$ cat src/rtl/multisim_pull_dispatch.sv
// multisim_pull_dispatch
//   Round-robin dispatcher that shares one pulled valid/ready data stream
//   among NUM_REQ local consumers. It holds a single word, picks an enabled
//   consumer, and keeps that grant locked until the consumer accepts.
//
// Parameters
//   DATA_WIDTH  width of the data word
//   NUM_REQ     number of consumers (2..16)
//   IDX_W       width of the grant index (derived)
//
// Ports
//   clk        clock, all state on the rising edge
//   rst_n      asynchronous active-low reset
//   flush      synchronous drop of the held word (grant index kept)
//   up_vld     upstream word valid
//   up_rdy     dispatcher accepts the upstream word
//   up_data    upstream word
//   req_en     consumer i is eligible for the next word
//   dn_vld     one-hot: word offered to consumer i
//   dn_rdy     consumer i accepts
//   dn_data    held word, shared by all consumers
//   grant_idx  index of the current/last grant
//   busy       a word is held
//
// Optional feature (macro MULTISIM_PULL_DISPATCH_STATS_EN)
//   grant_cnt  per-consumer saturating count of accepted words
//   drop_cnt   saturating count of held words discarded by flush
module multisim_pull_dispatch #(
  parameter int DATA_WIDTH = 64,
  parameter int NUM_REQ    = 4,
  localparam int IDX_W     = $clog2(NUM_REQ)
) (
  input  logic                  clk,
  input  logic                  rst_n,
  input  logic                  flush,
  input  logic                  up_vld,
  output logic                  up_rdy,
  input  logic [DATA_WIDTH-1:0] up_data,
  input  logic [NUM_REQ-1:0]    req_en,
  output logic [NUM_REQ-1:0]    dn_vld,
  input  logic [NUM_REQ-1:0]    dn_rdy,
  output logic [DATA_WIDTH-1:0] dn_data,
  output logic [IDX_W-1:0]      grant_idx,
  output logic                  busy
`ifdef MULTISIM_PULL_DISPATCH_STATS_EN
  ,
  output logic [31:0]           grant_cnt [NUM_REQ],
  output logic [31:0]           drop_cnt
`endif
);

  typedef enum logic [1:0] {
    EMPTY   = 2'd0,
    PENDING = 2'd1,
    GRANTED = 2'd2
  } state_e;

  state_e                  state_q;
  logic [DATA_WIDTH-1:0]   data_q;
  logic [IDX_W-1:0]        grant_q;
  logic [NUM_REQ-1:0]      dn_vld_q;

  logic                    pick_found;
  logic [IDX_W-1:0]        pick_idx;
  logic [IDX_W-1:0]        cand_idx;
  int unsigned             cand;
  logic                    taken;

  // Round-robin search starting just after the last grant, wrapping.
  always_comb begin
    pick_found = 1'b0;
    pick_idx   = grant_q;
    cand       = 0;
    cand_idx   = '0;
    for (int unsigned i = 1; i <= NUM_REQ; i++) begin
      cand     = (32'(grant_q) + i) % NUM_REQ;
      cand_idx = IDX_W'(cand);
      if (!pick_found && req_en[cand_idx]) begin
        pick_found = 1'b1;
        pick_idx   = cand_idx;
      end
    end
  end

  // Only the granted lane's ready matters; other lanes are ignored.
  assign taken  = (state_q == GRANTED) && dn_rdy[grant_q];
  assign up_rdy = !flush && ((state_q == EMPTY) || taken);

  always_ff @(posedge clk or negedge rst_n) begin
    if (!rst_n) begin
      state_q  <= EMPTY;
      data_q   <= '0;
      grant_q  <= IDX_W'(NUM_REQ - 1);
      dn_vld_q <= '0;
    end else if (flush) begin
      state_q  <= EMPTY;
      dn_vld_q <= '0;
    end else begin
      case (state_q)
        EMPTY, GRANTED: begin
          if (up_vld && up_rdy) begin
            // Capture (also back-to-back after a take) and arbitrate at once.
            data_q <= up_data;
            if (pick_found) begin
              state_q  <= GRANTED;
              grant_q  <= pick_idx;
              dn_vld_q <= NUM_REQ'(1) << pick_idx;
            end else begin
              state_q  <= PENDING;
              dn_vld_q <= '0;
            end
          end else if (taken) begin
            state_q  <= EMPTY;
            dn_vld_q <= '0;
          end
        end
        PENDING: begin
          if (pick_found) begin
            state_q  <= GRANTED;
            grant_q  <= pick_idx;
            dn_vld_q <= NUM_REQ'(1) << pick_idx;
          end
        end
        default: begin
          state_q  <= EMPTY;
          dn_vld_q <= '0;
        end
      endcase
    end
  end

  assign dn_vld    = dn_vld_q;
  assign dn_data   = data_q;
  assign grant_idx = grant_q;
  assign busy      = (state_q != EMPTY);

`ifdef MULTISIM_PULL_DISPATCH_STATS_EN
  always_ff @(posedge clk or negedge rst_n) begin
    if (!rst_n) begin
      for (int unsigned i = 0; i < NUM_REQ; i++) grant_cnt[i] <= '0;
      drop_cnt <= '0;
    end else begin
      // A word offered in a flush cycle is dropped, not delivered.
      for (int unsigned i = 0; i < NUM_REQ; i++) begin
        if (!flush && dn_vld_q[i] && dn_rdy[i] && (grant_cnt[i] != '1))
          grant_cnt[i] <= grant_cnt[i] + 32'd1;
      end
      if (flush && (state_q != EMPTY) && (drop_cnt != '1))
        drop_cnt <= drop_cnt + 32'd1;
    end
  end
`endif

  a_up_stable: assert property (@(posedge clk) disable iff (!rst_n)
    (up_vld && !up_rdy) |=> (up_vld && $stable(up_data)));

  a_dn_onehot: assert property (@(posedge clk) disable iff (!rst_n)
    $onehot0(dn_vld));

endmodule

$ cat config.mk
export PLATFORM = asap7
export DESIGN_NAME = multisim_pull_dispatch
export DESIGN_NICKNAME = d
export VERILOG_FILES = /design/src/rtl/multisim_pull_dispatch.sv
export SDC_FILE = /design/constraint.sdc
export NUM_CORES = 1
export LEC_CHECK = 0
export ABC_AREA = 1
export ABC_CLOCK_PERIOD_IN_PS = 500
export BUFFER_PORTS_ARGS = -buffer_cell BUFx4_ASAP7_75t_R
export CAP_MARGIN = 40
export CORE_ASPECT_RATIO = 2
export CORE_MARGIN = 2
export CORE_UTILIZATION = 45
export CORNER = WC
export DETAILED_ROUTE_END_ITERATION = 16
export PLACE_DENSITY = 0.73
export RECOVER_POWER = 100
export REMOVE_ABC_BUFFERS = 1
export SYNTH_ARGS = -nofsm -noshare
export SYNTH_HDL_FRONTEND = slang
export SYNTH_SLANG_ARGS = --single-unit
$ cat constraint.sdc
# times in ps, capacitances in fF
create_clock -name clk -period 500 [get_ports clk]
set_input_delay 100 -clock clk [delete_from_list [all_inputs] [get_ports clk]]
set_output_delay 100 -clock clk [all_outputs]
set_load 2 [all_outputs]
==> results.py, run 1 <==
metrics = {
    "timing": {
        "setup_tns_ps": 0,
        "rsz0062_at_grt": "false",
        "hold_viol": 0,
        "setup_viol_count_final": 0,
        "finalCriticalPeriod_ps": 481,
        "max_freq_mhz": 2080,
        "slew_headroom_pct": -4.19,
        "post-route-period-util_pct": 96.2,
        "tightestPinTransition_ps": 333,
        "finalClockSkew_ps": 6.14,
        "slew_violations": 50,
    },
    "critical_path": {
        "rr_worst_depth": 10,
        "critPathRequiredTime_ps": 400,
        "r2r_setup_slack_ps": 21,
        "critPathLaunchType": "flop",
        "cp.arrival_ps": 381,
        "r2r-start": "grant_idx[0]",
        "r2r_end": "dn_data[14]",
        "crit_end": "up_rdy",
        "crit_type": "flop to output pin",
        "crit_path_max_fanout": 6,
        "worst_setup_path_end_kind": "output pin",
        "cp-startpoint": "grant_idx[0]",
    },
    "synth": {
        "ys_seq_area_share_pct": 52.6,
        "synthDistinctLibCells": 22,
        "avgSynthCellArea_um2": 0.141,
        "synth-seq-cells": 72,
        "synth_warnings": 1,
        "synthCells": 367,
        "synthesis.area_um2": 51.8,
    },
    "die": {
        "fp.dieArea_um2": 222,
        "ios": 148,
        "num_rows": 55,
        "fp.coreArea_um2": 111,
        "start_util_pct": 46.5,
        "die_w_um": 11.6,
        "die_y_um": 19.2,
    },
    "cells_and_area": {
        "diodes": 0,
        "final_common_cell": "BUFx4",
        "layout-drive-gt1-share_pct": 31.9,
        "finalNetCount": 666,
        "final_cell_mix": "BUFx4, INVx1, DFFASRHQNx1, TIEHIx1, NOR2x1",
        "fin_util_pct": 66.1,
        "area_growth_pct": 42.2,
    },
    "clock_network": {
        "cts_tree": "built",
        "clock-sinks": 72,
        "clock_path_buffers": 2,
        "hold_buffers": 0,
        "cts-buffers-inserted": 9,
        "clk_latency_ps": 90,
        "h-tree-depth": 3,
        "root_buffer": "BUFx4",
        "clk_pin_slew_worst_paths_ps": 37,
    },
    "drt": {
        "drc": 0,
        "dr_total_vias": 3774,
        "ant_nets": 0,
        "post_drt_wl_per_cell_um": 1.91,
        "drt-total-wl_um": 1350,
        "firstDrtPassIters": 4,
        "via_per_inst": 5.35,
        "drt_iter0_drc": 86,
    },
    "power_and_ir_drop": {
        "vdd_drop_max_mv": 1.90,
        "powerDensity_mw_per_mm2": 8070,
        "p_leak_nw": 724,
        "power_w": 0.000595,
    },
    "global_route": {
        "grt_first_pass_wirelength_um": 2030,
        "gr-usage-all-layers_pct": 7.30,
        "grt_pass1_vias": 3709,
        "grt_overflow": 0,
        "grt_max_degree": 54,
    },
    "min_path": {
        "hp-class": "input port to flop",
        "holdCritStartpoint": "up_data[55]",
    },
    "placed_design": {
        "gp_congestion": 0.559,
        "port_buffers": 147,
        "hpwlAfterDp_um": 1130,
    },
    "flow_run": {
        "drv_cap": 0,
    },
    "status": {
        "status": "complete, but fails checks",
        "violations": "slew limit",
    },
}
==> flip-flops by register name, indices dropped and copies added, names as in the netlist <==
signal     cells
dn_vld         4
grant_idx      2
state_q        2
dn_data       64
==> per-stage QoR <==
step                hold WS [ps]  cells  area [µm²]  worst slack [ps]
floorplan                   57.2    422        53.1              -416
detailed placement          99.0    685        72.0              15.2
global placement            98.4    685        72.0              22.9
CTS                         38.0    705        73.8              9.21
finish                      45.8    705        73.7              18.8
global route                40.0    705        73.7             0.462
==> worst min path at each step <==
stage | slack [ps] | end | depth (start not counted)
6_report | 46 | dn_data[55] | 2
5_1_grt | 40 | dn_data[55] | 2
4_1_cts | 38 | dn_data[9] | 1
3_5_place_dp | 99 | state_q[1] | 1
3_3_place_gp | 98 | state_q[1] | 1
2_1_floorplan | 57 | grant_idx[0] | 0
==> kinds of logic (layout without fill, tap and decap cells) <==
logic type             after synthesis  after routing  synth area share [%]
other                                1             72                0.0844
flip-flops                          72             72                  52.6
XOR/XNOR                             3              3                 0.928
AND/OR/NAND/NOR                    104            104                  19.3
AO/OA/AOI/OAI                       89             89                  16.3
buffers and inverters               98            255                  10.7
==> where the power goes <==
group,internal (W),leakage [nW],switching [W]
registers,0.000174,165,0.0000287
logic,0.000155,536,0.000157
clock network,0.0000320,22.7,0.0000470
total,0.000361,724,0.000233
==> cells in the mapped netlist (all sizes together) <==
library cell  count  area share (%)
TIEHI             1           0.084
NOR2             73              13
NAND2            20             3.4
XNOR2             1            0.31
NAND3             6             1.9
OA21              1            0.20
OAI21            15             3.4
AND2              4            0.67
AOI21             8             1.8
BUF              16             3.5
INV              82             7.2
AO21             65              11
XOR2              2            0.62
NOR3              1            0.56
DFFASRHQN        72              53
==> critical path, stage by stage, from the launching register on <==
cell and delay [ps]:
DFFASRHQNx1 105, BUFx3 42, INVx4 19, NAND2x1 16
NAND2x1 26, AOI21x1 25, NOR2x1 18, BUFx4 39
==> routing by layer <==
metal,share of wire [%],wire length (µm),GRT usage [%],vias to the layer above
M1,-,-,-,1474
M2,28,375,11.4,1943
M3,49,666,15.4,237
M4,8.3,112,2.87,120
M5,14,192,6.23,0
M6,0,0,0,0
M7,0,0,0,-
==> final cells by class <==
type,instances,area [µm²]
Timing Repair Buffer,157,15.9
Tie cell,72,3.15
Sequential cell,72,27.3
Clock buffer,11,1.06
Multi-Input combinational cell,196,18.9
Inverter,82,3.73
Fill cell,645,37.8
Tap cell,110,3.21
Clock inverter,5,0.394
==> what timing repair did <==
action	CTS	global route
endpoints found under the setup margin	1	17
setup buffers	4	0
pin swaps	1	1
resized for setup	1	3
No activity file was read; power rests on OpenSTA's default activity.
==> run 2, diff against run 1 <==
Settings changed: PLACE_DENSITY 0.73 to 0.76.
==> run 2 against run 1 <==
Net effect: the run still ends with slew limit unresolved; global-route usage down 0.050 points; clock power increased by 23%; sequential power is essentially flat; critical path type is now flop to flop; largest power group unchanged; via count up 0.48%; worst setup slack lost 6.6 ps.
==> results.py, run 2 (synthesis gave the netlist of run 1 again) <==
metrics = {
    "status": {
        "status": "complete, but fails checks",
        "violations": "slew limit",
    },
    "clock_network": {
        "clk_pin_slew_worst_paths_ps": 37,
        "h-tree-depth": 3,
        "clk_latency_ps": 89,
        "clock_path_buffers": 2,
        "clock-sinks": 72,
        "cts_tree": "built",
        "root_buffer": "BUFx4",
        "hold_buffers": 0,
        "cts-buffers-inserted": 9,
    },
    "flow_run": {
        "drv_cap": 0,
    },
    "power_and_ir_drop": {
        "vdd_drop_max_mv": 1.80,
        "p_leak_nw": 749,
        "internal-power_w": 0.000385,
        "power_switching_w": 0.000235,
        "comb_power_share_pct": 51.4,
        "power.switching_fraction_pct": 37.9,
        "power_frac_seq_pct": 32.9,
        "clockPowerShare_pct": 15.7,
        "powerDensity_mw_per_mm2": 8290,
    },
    "timing": {
        "finalCriticalPeriod_ps": 488,
        "max_freq_mhz": 2050,
        "finalClockSkew_ps": 5.68,
        "slew_violations": 50,
        "tightestPinTransition_ps": 329,
        "setup_tns_ps": 0,
        "slew_headroom_pct": -2.92,
        "post-route-period-util_pct": 97.6,
        "hold_viol": 0,
        "rsz0062_at_grt": "true",
        "setup_viol_count_final": 0,
    },
    "drt": {
        "dr_total_vias": 3792,
        "drt-total-wl_um": 1340,
        "post_drt_wl_per_cell_um": 1.88,
        "drt_iter0_drc": 95,
        "ant_nets": 0,
        "via_per_inst": 5.31,
        "drc": 0,
        "firstDrtPassIters": 4,
    },
    "die": {
        "fp.dieArea_um2": 222,
        "ios": 148,
        "fp.coreArea_um2": 111,
        "die_w_um": 11.6,
        "start_util_pct": 46.5,
        "die_y_um": 19.2,
        "num_rows": 55,
    },
    "cells_and_area": {
        "finalNetCount": 675,
        "layout-drive-gt1-share_pct": 33.1,
        "area_growth_pct": 44.6,
        "fin_util_pct": 67.2,
        "largest_reg_flops": 64,
        "final_common_cell": "BUFx4",
        "diodes": 0,
        "final_cell_mix": "BUFx4, INVx1, DFFASRHQNx1, TIEHIx1, NOR2x1",
        "fillCellCount": 606,
    },
    "placed_design": {
        "hpwlAfterDp_um": 1120,
        "port_buffers": 147,
        "gp_congestion": 0.571,
    },
    "global_route": {
        "grt_max_degree": 57,
        "grt_first_pass_wirelength_um": 2030,
        "gr-usage-all-layers_pct": 7.25,
        "grt_pass1_vias": 3771,
        "grt_overflow": 0,
    },
    "critical_path": {
        "crit_path_max_fanout": 5,
        "cp.arrival_ps": 550,
        "worst_setup_path_end_kind": "flop",
        "critPathRequiredTime_ps": 562,
        "crit_type": "flop to flop",
        "r2r_setup_slack_ps": 12,
        "critPathLaunchType": "flop",
    },
    "min_path": {
        "hp-class": "input port to flop",
    },
}
-- run 2: changes by cell type in the layout (fill, tap and decap cells not counted), sizes merged --
cell / change
INV: -2
BUF: +11
-- run 2: metal layers --
metal / up-vias / wire [µm] / track usage [%]
M7: - / 0 / 0
M6: 2 / 0 / 0
M5: 2 / 165 / 5.49
M4: 102 / 119 / 2.96
M3: 232 / 685 / 15.4
M2: 1962 / 371 / 11.7
M1: 1492 / - / -
-- run 2: path summary, 6_finish.rpt --
path | start | to | cells past startpoint
setup / recovery | grant_idx[0] | dn_vld[3] | 11
hold / removal | up_data[11] | dn_data[11] | 2
setup reg to reg | grant_idx[0] | dn_vld[3] | 11
hold reg to reg | state_q[1] | state_q[1] | 1
max in group asynchronous | rst_n | dn_data[56] | 2
min in group asynchronous | rst_n | dn_data[58] | 1
-- run 2: cell type report --
| class | instances | area (µm²) | area share [%] |
|---|---|---|---|
| clock inverters | 3 | 0.248 | 0.331 |
| inverters | 82 | 3.75 | 5.00 |
| flip-flops and latches | 72 | 27.3 | 36.4 |
| well taps | 110 | 3.21 | 4.28 |
| clock buffers | 13 | 1.68 | 2.24 |
| tie cells | 72 | 3.15 | 4.20 |
| repair buffers | 166 | 16.7 | 22.2 |
| multi-input cells | 196 | 19.0 | 25.3 |
-- run 2: critical path, cell delays in order, from the launching register on --
cell and delay [ps]:
DFFASRHQNx1 109, BUFx6f 44, BUFx2 39, NAND2x1 25, OAI21x1 31, INVx1 31, NOR2x2 26, NOR2x2 25
NAND2x1 24, XOR2x2 61, OAI21x1 22, OAI21x1 20
-- run 2: power by group through the flow --
stage | logic [W] | clock network [W] | registers (W)
after floorplan | 0.000199 | 0 | 0.000208
after global routing | 0.000335 | 0.000103 | 0.000207
after CTS | 0.000314 | 0.0000985 | 0.000205
after detailed placement | 0.000312 | 0 | 0.000208
after global placement | 0.000308 | 0 | 0.000208
final | 0.000320 | 0.0000975 | 0.000205
-- run 2: timing repair --
| action | 4_1_cts | 5_1_grt |
|---|---|---|
| setup buffers | 2 | 10 |
| gates resized for setup | 0 | 5 |
| endpoints found under the setup margin | 1 | 66 |
| gates cloned | 0 | 1 |
| pin swaps | 1 | 2 |
-- run 2: stage by stage --
| step | hold WS, ps | setup slack (ps) | cell area [µm²] | instances | power (W) |
|---|---|---|---|---|---|
| after floorplan | 57.2 | -416 | 53.1 | 422 | 0.000407 |
| after global placement | 96.1 | 38.5 | 72.1 | 685 | 0.000515 |
| after detailed placement | 96.3 | 23.9 | 72.1 | 685 | 0.000520 |
| after CTS | 40.3 | 3.03 | 74.1 | 703 | 0.000617 |
| after global routing | 39.4 | -5.64 | 75.0 | 714 | 0.000646 |
| final | 45.5 | 12.2 | 75.0 | 714 | 0.000622 |
==> run 3, diff against run 2 <==
Settings changed: CORE_UTILIZATION 45 to 35, PLACE_DENSITY 0.76 to 0.63.
==> run 3 against run 2 <==
Net effect: the run now ends clean; worst hold slack better by 0.48 ps; clock power down 15%; via count down 0.34%; combinational power about the same; critical path depth down 1; non-clock buffer count unchanged; clock skew up 0.24 ps; sequential power about the same; sequential share of layout area about the same; utilization down 16 points; design area about the same; fmax up 0.96%; critical endpoint is now dn_vld[0].
==> results.py, run 3 (synthesis gave the netlist of run 1 again) <==
metrics = {
    "status": {
        "status": "finished, final reports clean",
    },
    "cells_and_area": {
        "finalNetCount": 675,
        "multi_input_comb_area_um2": 18.9,
        "layout-drive-gt1-share_pct": 32.6,
        "final_cell_mix": "BUFx4, INVx1, DFFASRHQNx1, TIEHIx1, NOR2x1",
        "final_common_cell": "BUFx4",
        "largest_reg_flops": 64,
        "ff_latch_area_um2": 27.3,
        "layout.cells.non_filler": 728,
        "diodes": 0,
        "fillCellCount": 795,
        "area_growth_pct": 44.6,
    },
    "drt": {
        "dr_total_vias": 3779,
        "via_per_inst": 5.19,
        "top_layer_used": "M5",
        "m3_length_um": 655,
        "drt-total-wl_um": 1360,
        "ant_nets": 0,
        "post_drt_wl_per_cell_um": 1.87,
        "firstDrtPassIters": 4,
        "drc": 0,
        "drt_iter0_drc": 88,
        "route.m4.wl_um": 120,
        "drt-m2-wl_um": 378,
    },
    "critical_path": {
        "r2r-start": "grant_idx[0]",
        "rr_worst_depth": 10,
        "r2r_end": "dn_vld[0]",
        "worst_setup_path_end_kind": "flop",
        "crit_path_max_fanout": 6,
        "cp.arrival_ps": 549,
        "critPathRequiredTime_ps": 566,
        "crit_type": "flop to flop",
        "r2r_setup_slack_ps": 17,
        "critPathLaunchType": "flop",
    },
    "min_path": {
        "hp-class": "input port to flop",
        "whs_path_depth": 2,
        "holdCritStartpoint": "up_data[30]",
        "holdPathEnd": "dn_data[30]",
    },
    "timing": {
        "finalClockSkew_ps": 5.92,
        "finalCriticalPeriod_ps": 483,
        "tightestPinTransition_ps": 301,
        "max_freq_mhz": 2070,
        "slew_violations": 0,
        "setup_viol_count_final": 0,
        "hold_viol": 0,
        "post-route-period-util_pct": 96.6,
        "slew_headroom_pct": 5.80,
    },
    "global_route": {
        "grt_max_degree": 47,
        "grt_first_pass_wirelength_um": 2080,
        "gr-usage-all-layers_pct": 6.22,
        "grt_overflow": 0,
        "grt_pass1_vias": 3877,
    },
    "flow_run": {
        "drv_cap": 0,
    },
    "power_and_ir_drop": {
        "powerDensity_mw_per_mm2": 8090,
        "power_w": 0.000607,
        "vdd_drop_max_mv": 2.91,
        "p_leak_nw": 739,
    },
    "die": {
        "start_util_pct": 35.7,
        "fp.coreArea_um2": 145,
        "die_y_um": 21.2,
        "fp.dieArea_um2": 267,
        "die_w_um": 12.6,
        "ios": 148,
        "num_rows": 63,
    },
    "clock_network": {
        "cts_tree": "built",
        "clk_pin_slew_worst_paths_ps": 34,
        "clock-sinks": 72,
        "root_buffer": "BUFx4",
        "clock_path_buffers": 2,
        "clk_latency_ps": 91,
        "cts-buffers-inserted": 9,
        "h-tree-depth": 3,
    },
    "placed_design": {
        "port_buffers": 147,
        "placed_cells": 703,
        "hpwlAfterDp_um": 1130,
        "gp_congestion": 0.559,
    },
}
run 3: cell type report:
cell class                 instances  share of cell area (%)
timing repair buffer             166                    22.2
tap                              126                    4.90
clock buffer                      14                    2.02
multi-input combinational        196                    25.2
sequential                        72                    36.4
tie                               72                    4.20
inverter                          82                    5.00
run 3: per-layer routing:
| layer | global-route usage (%) | vias up |
|---|---|---|
| M6 | 0 | 0 |
| M4 | 2.54 | 124 |
| M5 | 6.13 | 0 |
| M3 | 12.4 | 218 |
| M2 | 9.65 | 1947 |
| M7 | 0 | - |
| M1 | - | 1490 |
run 3: stage by stage:
| step | hold WS (ps) | TNS, ps | setup slack (ps) | area [µm²] | util (%) |
|---|---|---|---|---|---|
| 3_5_place_dp | 95.0 | 0 | 29.4 | 72.7 | 50.1 |
| 4_1_cts | 37.3 | 0 | 0.679 | 74.5 | 51.3 |
| 6_report | 45.9 | 0 | 16.8 | 75.0 | 51.7 |
| 5_1_grt | 37.4 | -1.97 | -1.50 | 75.0 | 51.7 |
| 3_3_place_gp | 93.9 | 0 | 35.9 | 72.7 | 50.1 |
| 2_1_floorplan | 57.2 | -20735 | -416 | 53.1 | - |
run 3: worst max-delay path by stage:
stage                 startpoint           end  slack [ps]  cells past startpoint
detailed placement  grant_idx[1]   dn_data[48]          29                      8
floorplan           grant_idx[0]  grant_idx[0]        -416                      8
CTS                 grant_idx[0]        up_rdy         0.7                      7
global placement    grant_idx[1]   dn_data[36]          36                      8
finish              grant_idx[0]     dn_vld[0]          17                     10
global route        grant_idx[0]     dn_vld[3]          -2                     10
run 3: critical path: stages, from the launching register on:
cell and delay (ps):
DFFASRHQNx1 106, BUFx2 51, BUFx2 35, OAI21x1 30, NOR2x2 34, INVx3 24
NOR2x1 30, NOR2x1 25, OAI21x1 43, BUFx2 56, OAI21x1 22
run 3: power breakdown:
part	switching (W)	internal (W)	total, W
combinational	0.000159	0.000161	0.000320
sequential	0.0000289	0.000175	0.000204
clock	0.0000412	0.0000416	0.0000828
run 3: timing repair:
item,in CTS,in global routing
setup buffers,3,7
hold buffers,0,0
gates resized for setup,0,4
gates cloned,0,1
endpoints found under the hold margin,0,0
pin swaps,1,2
setup endpoints to repair,1,21
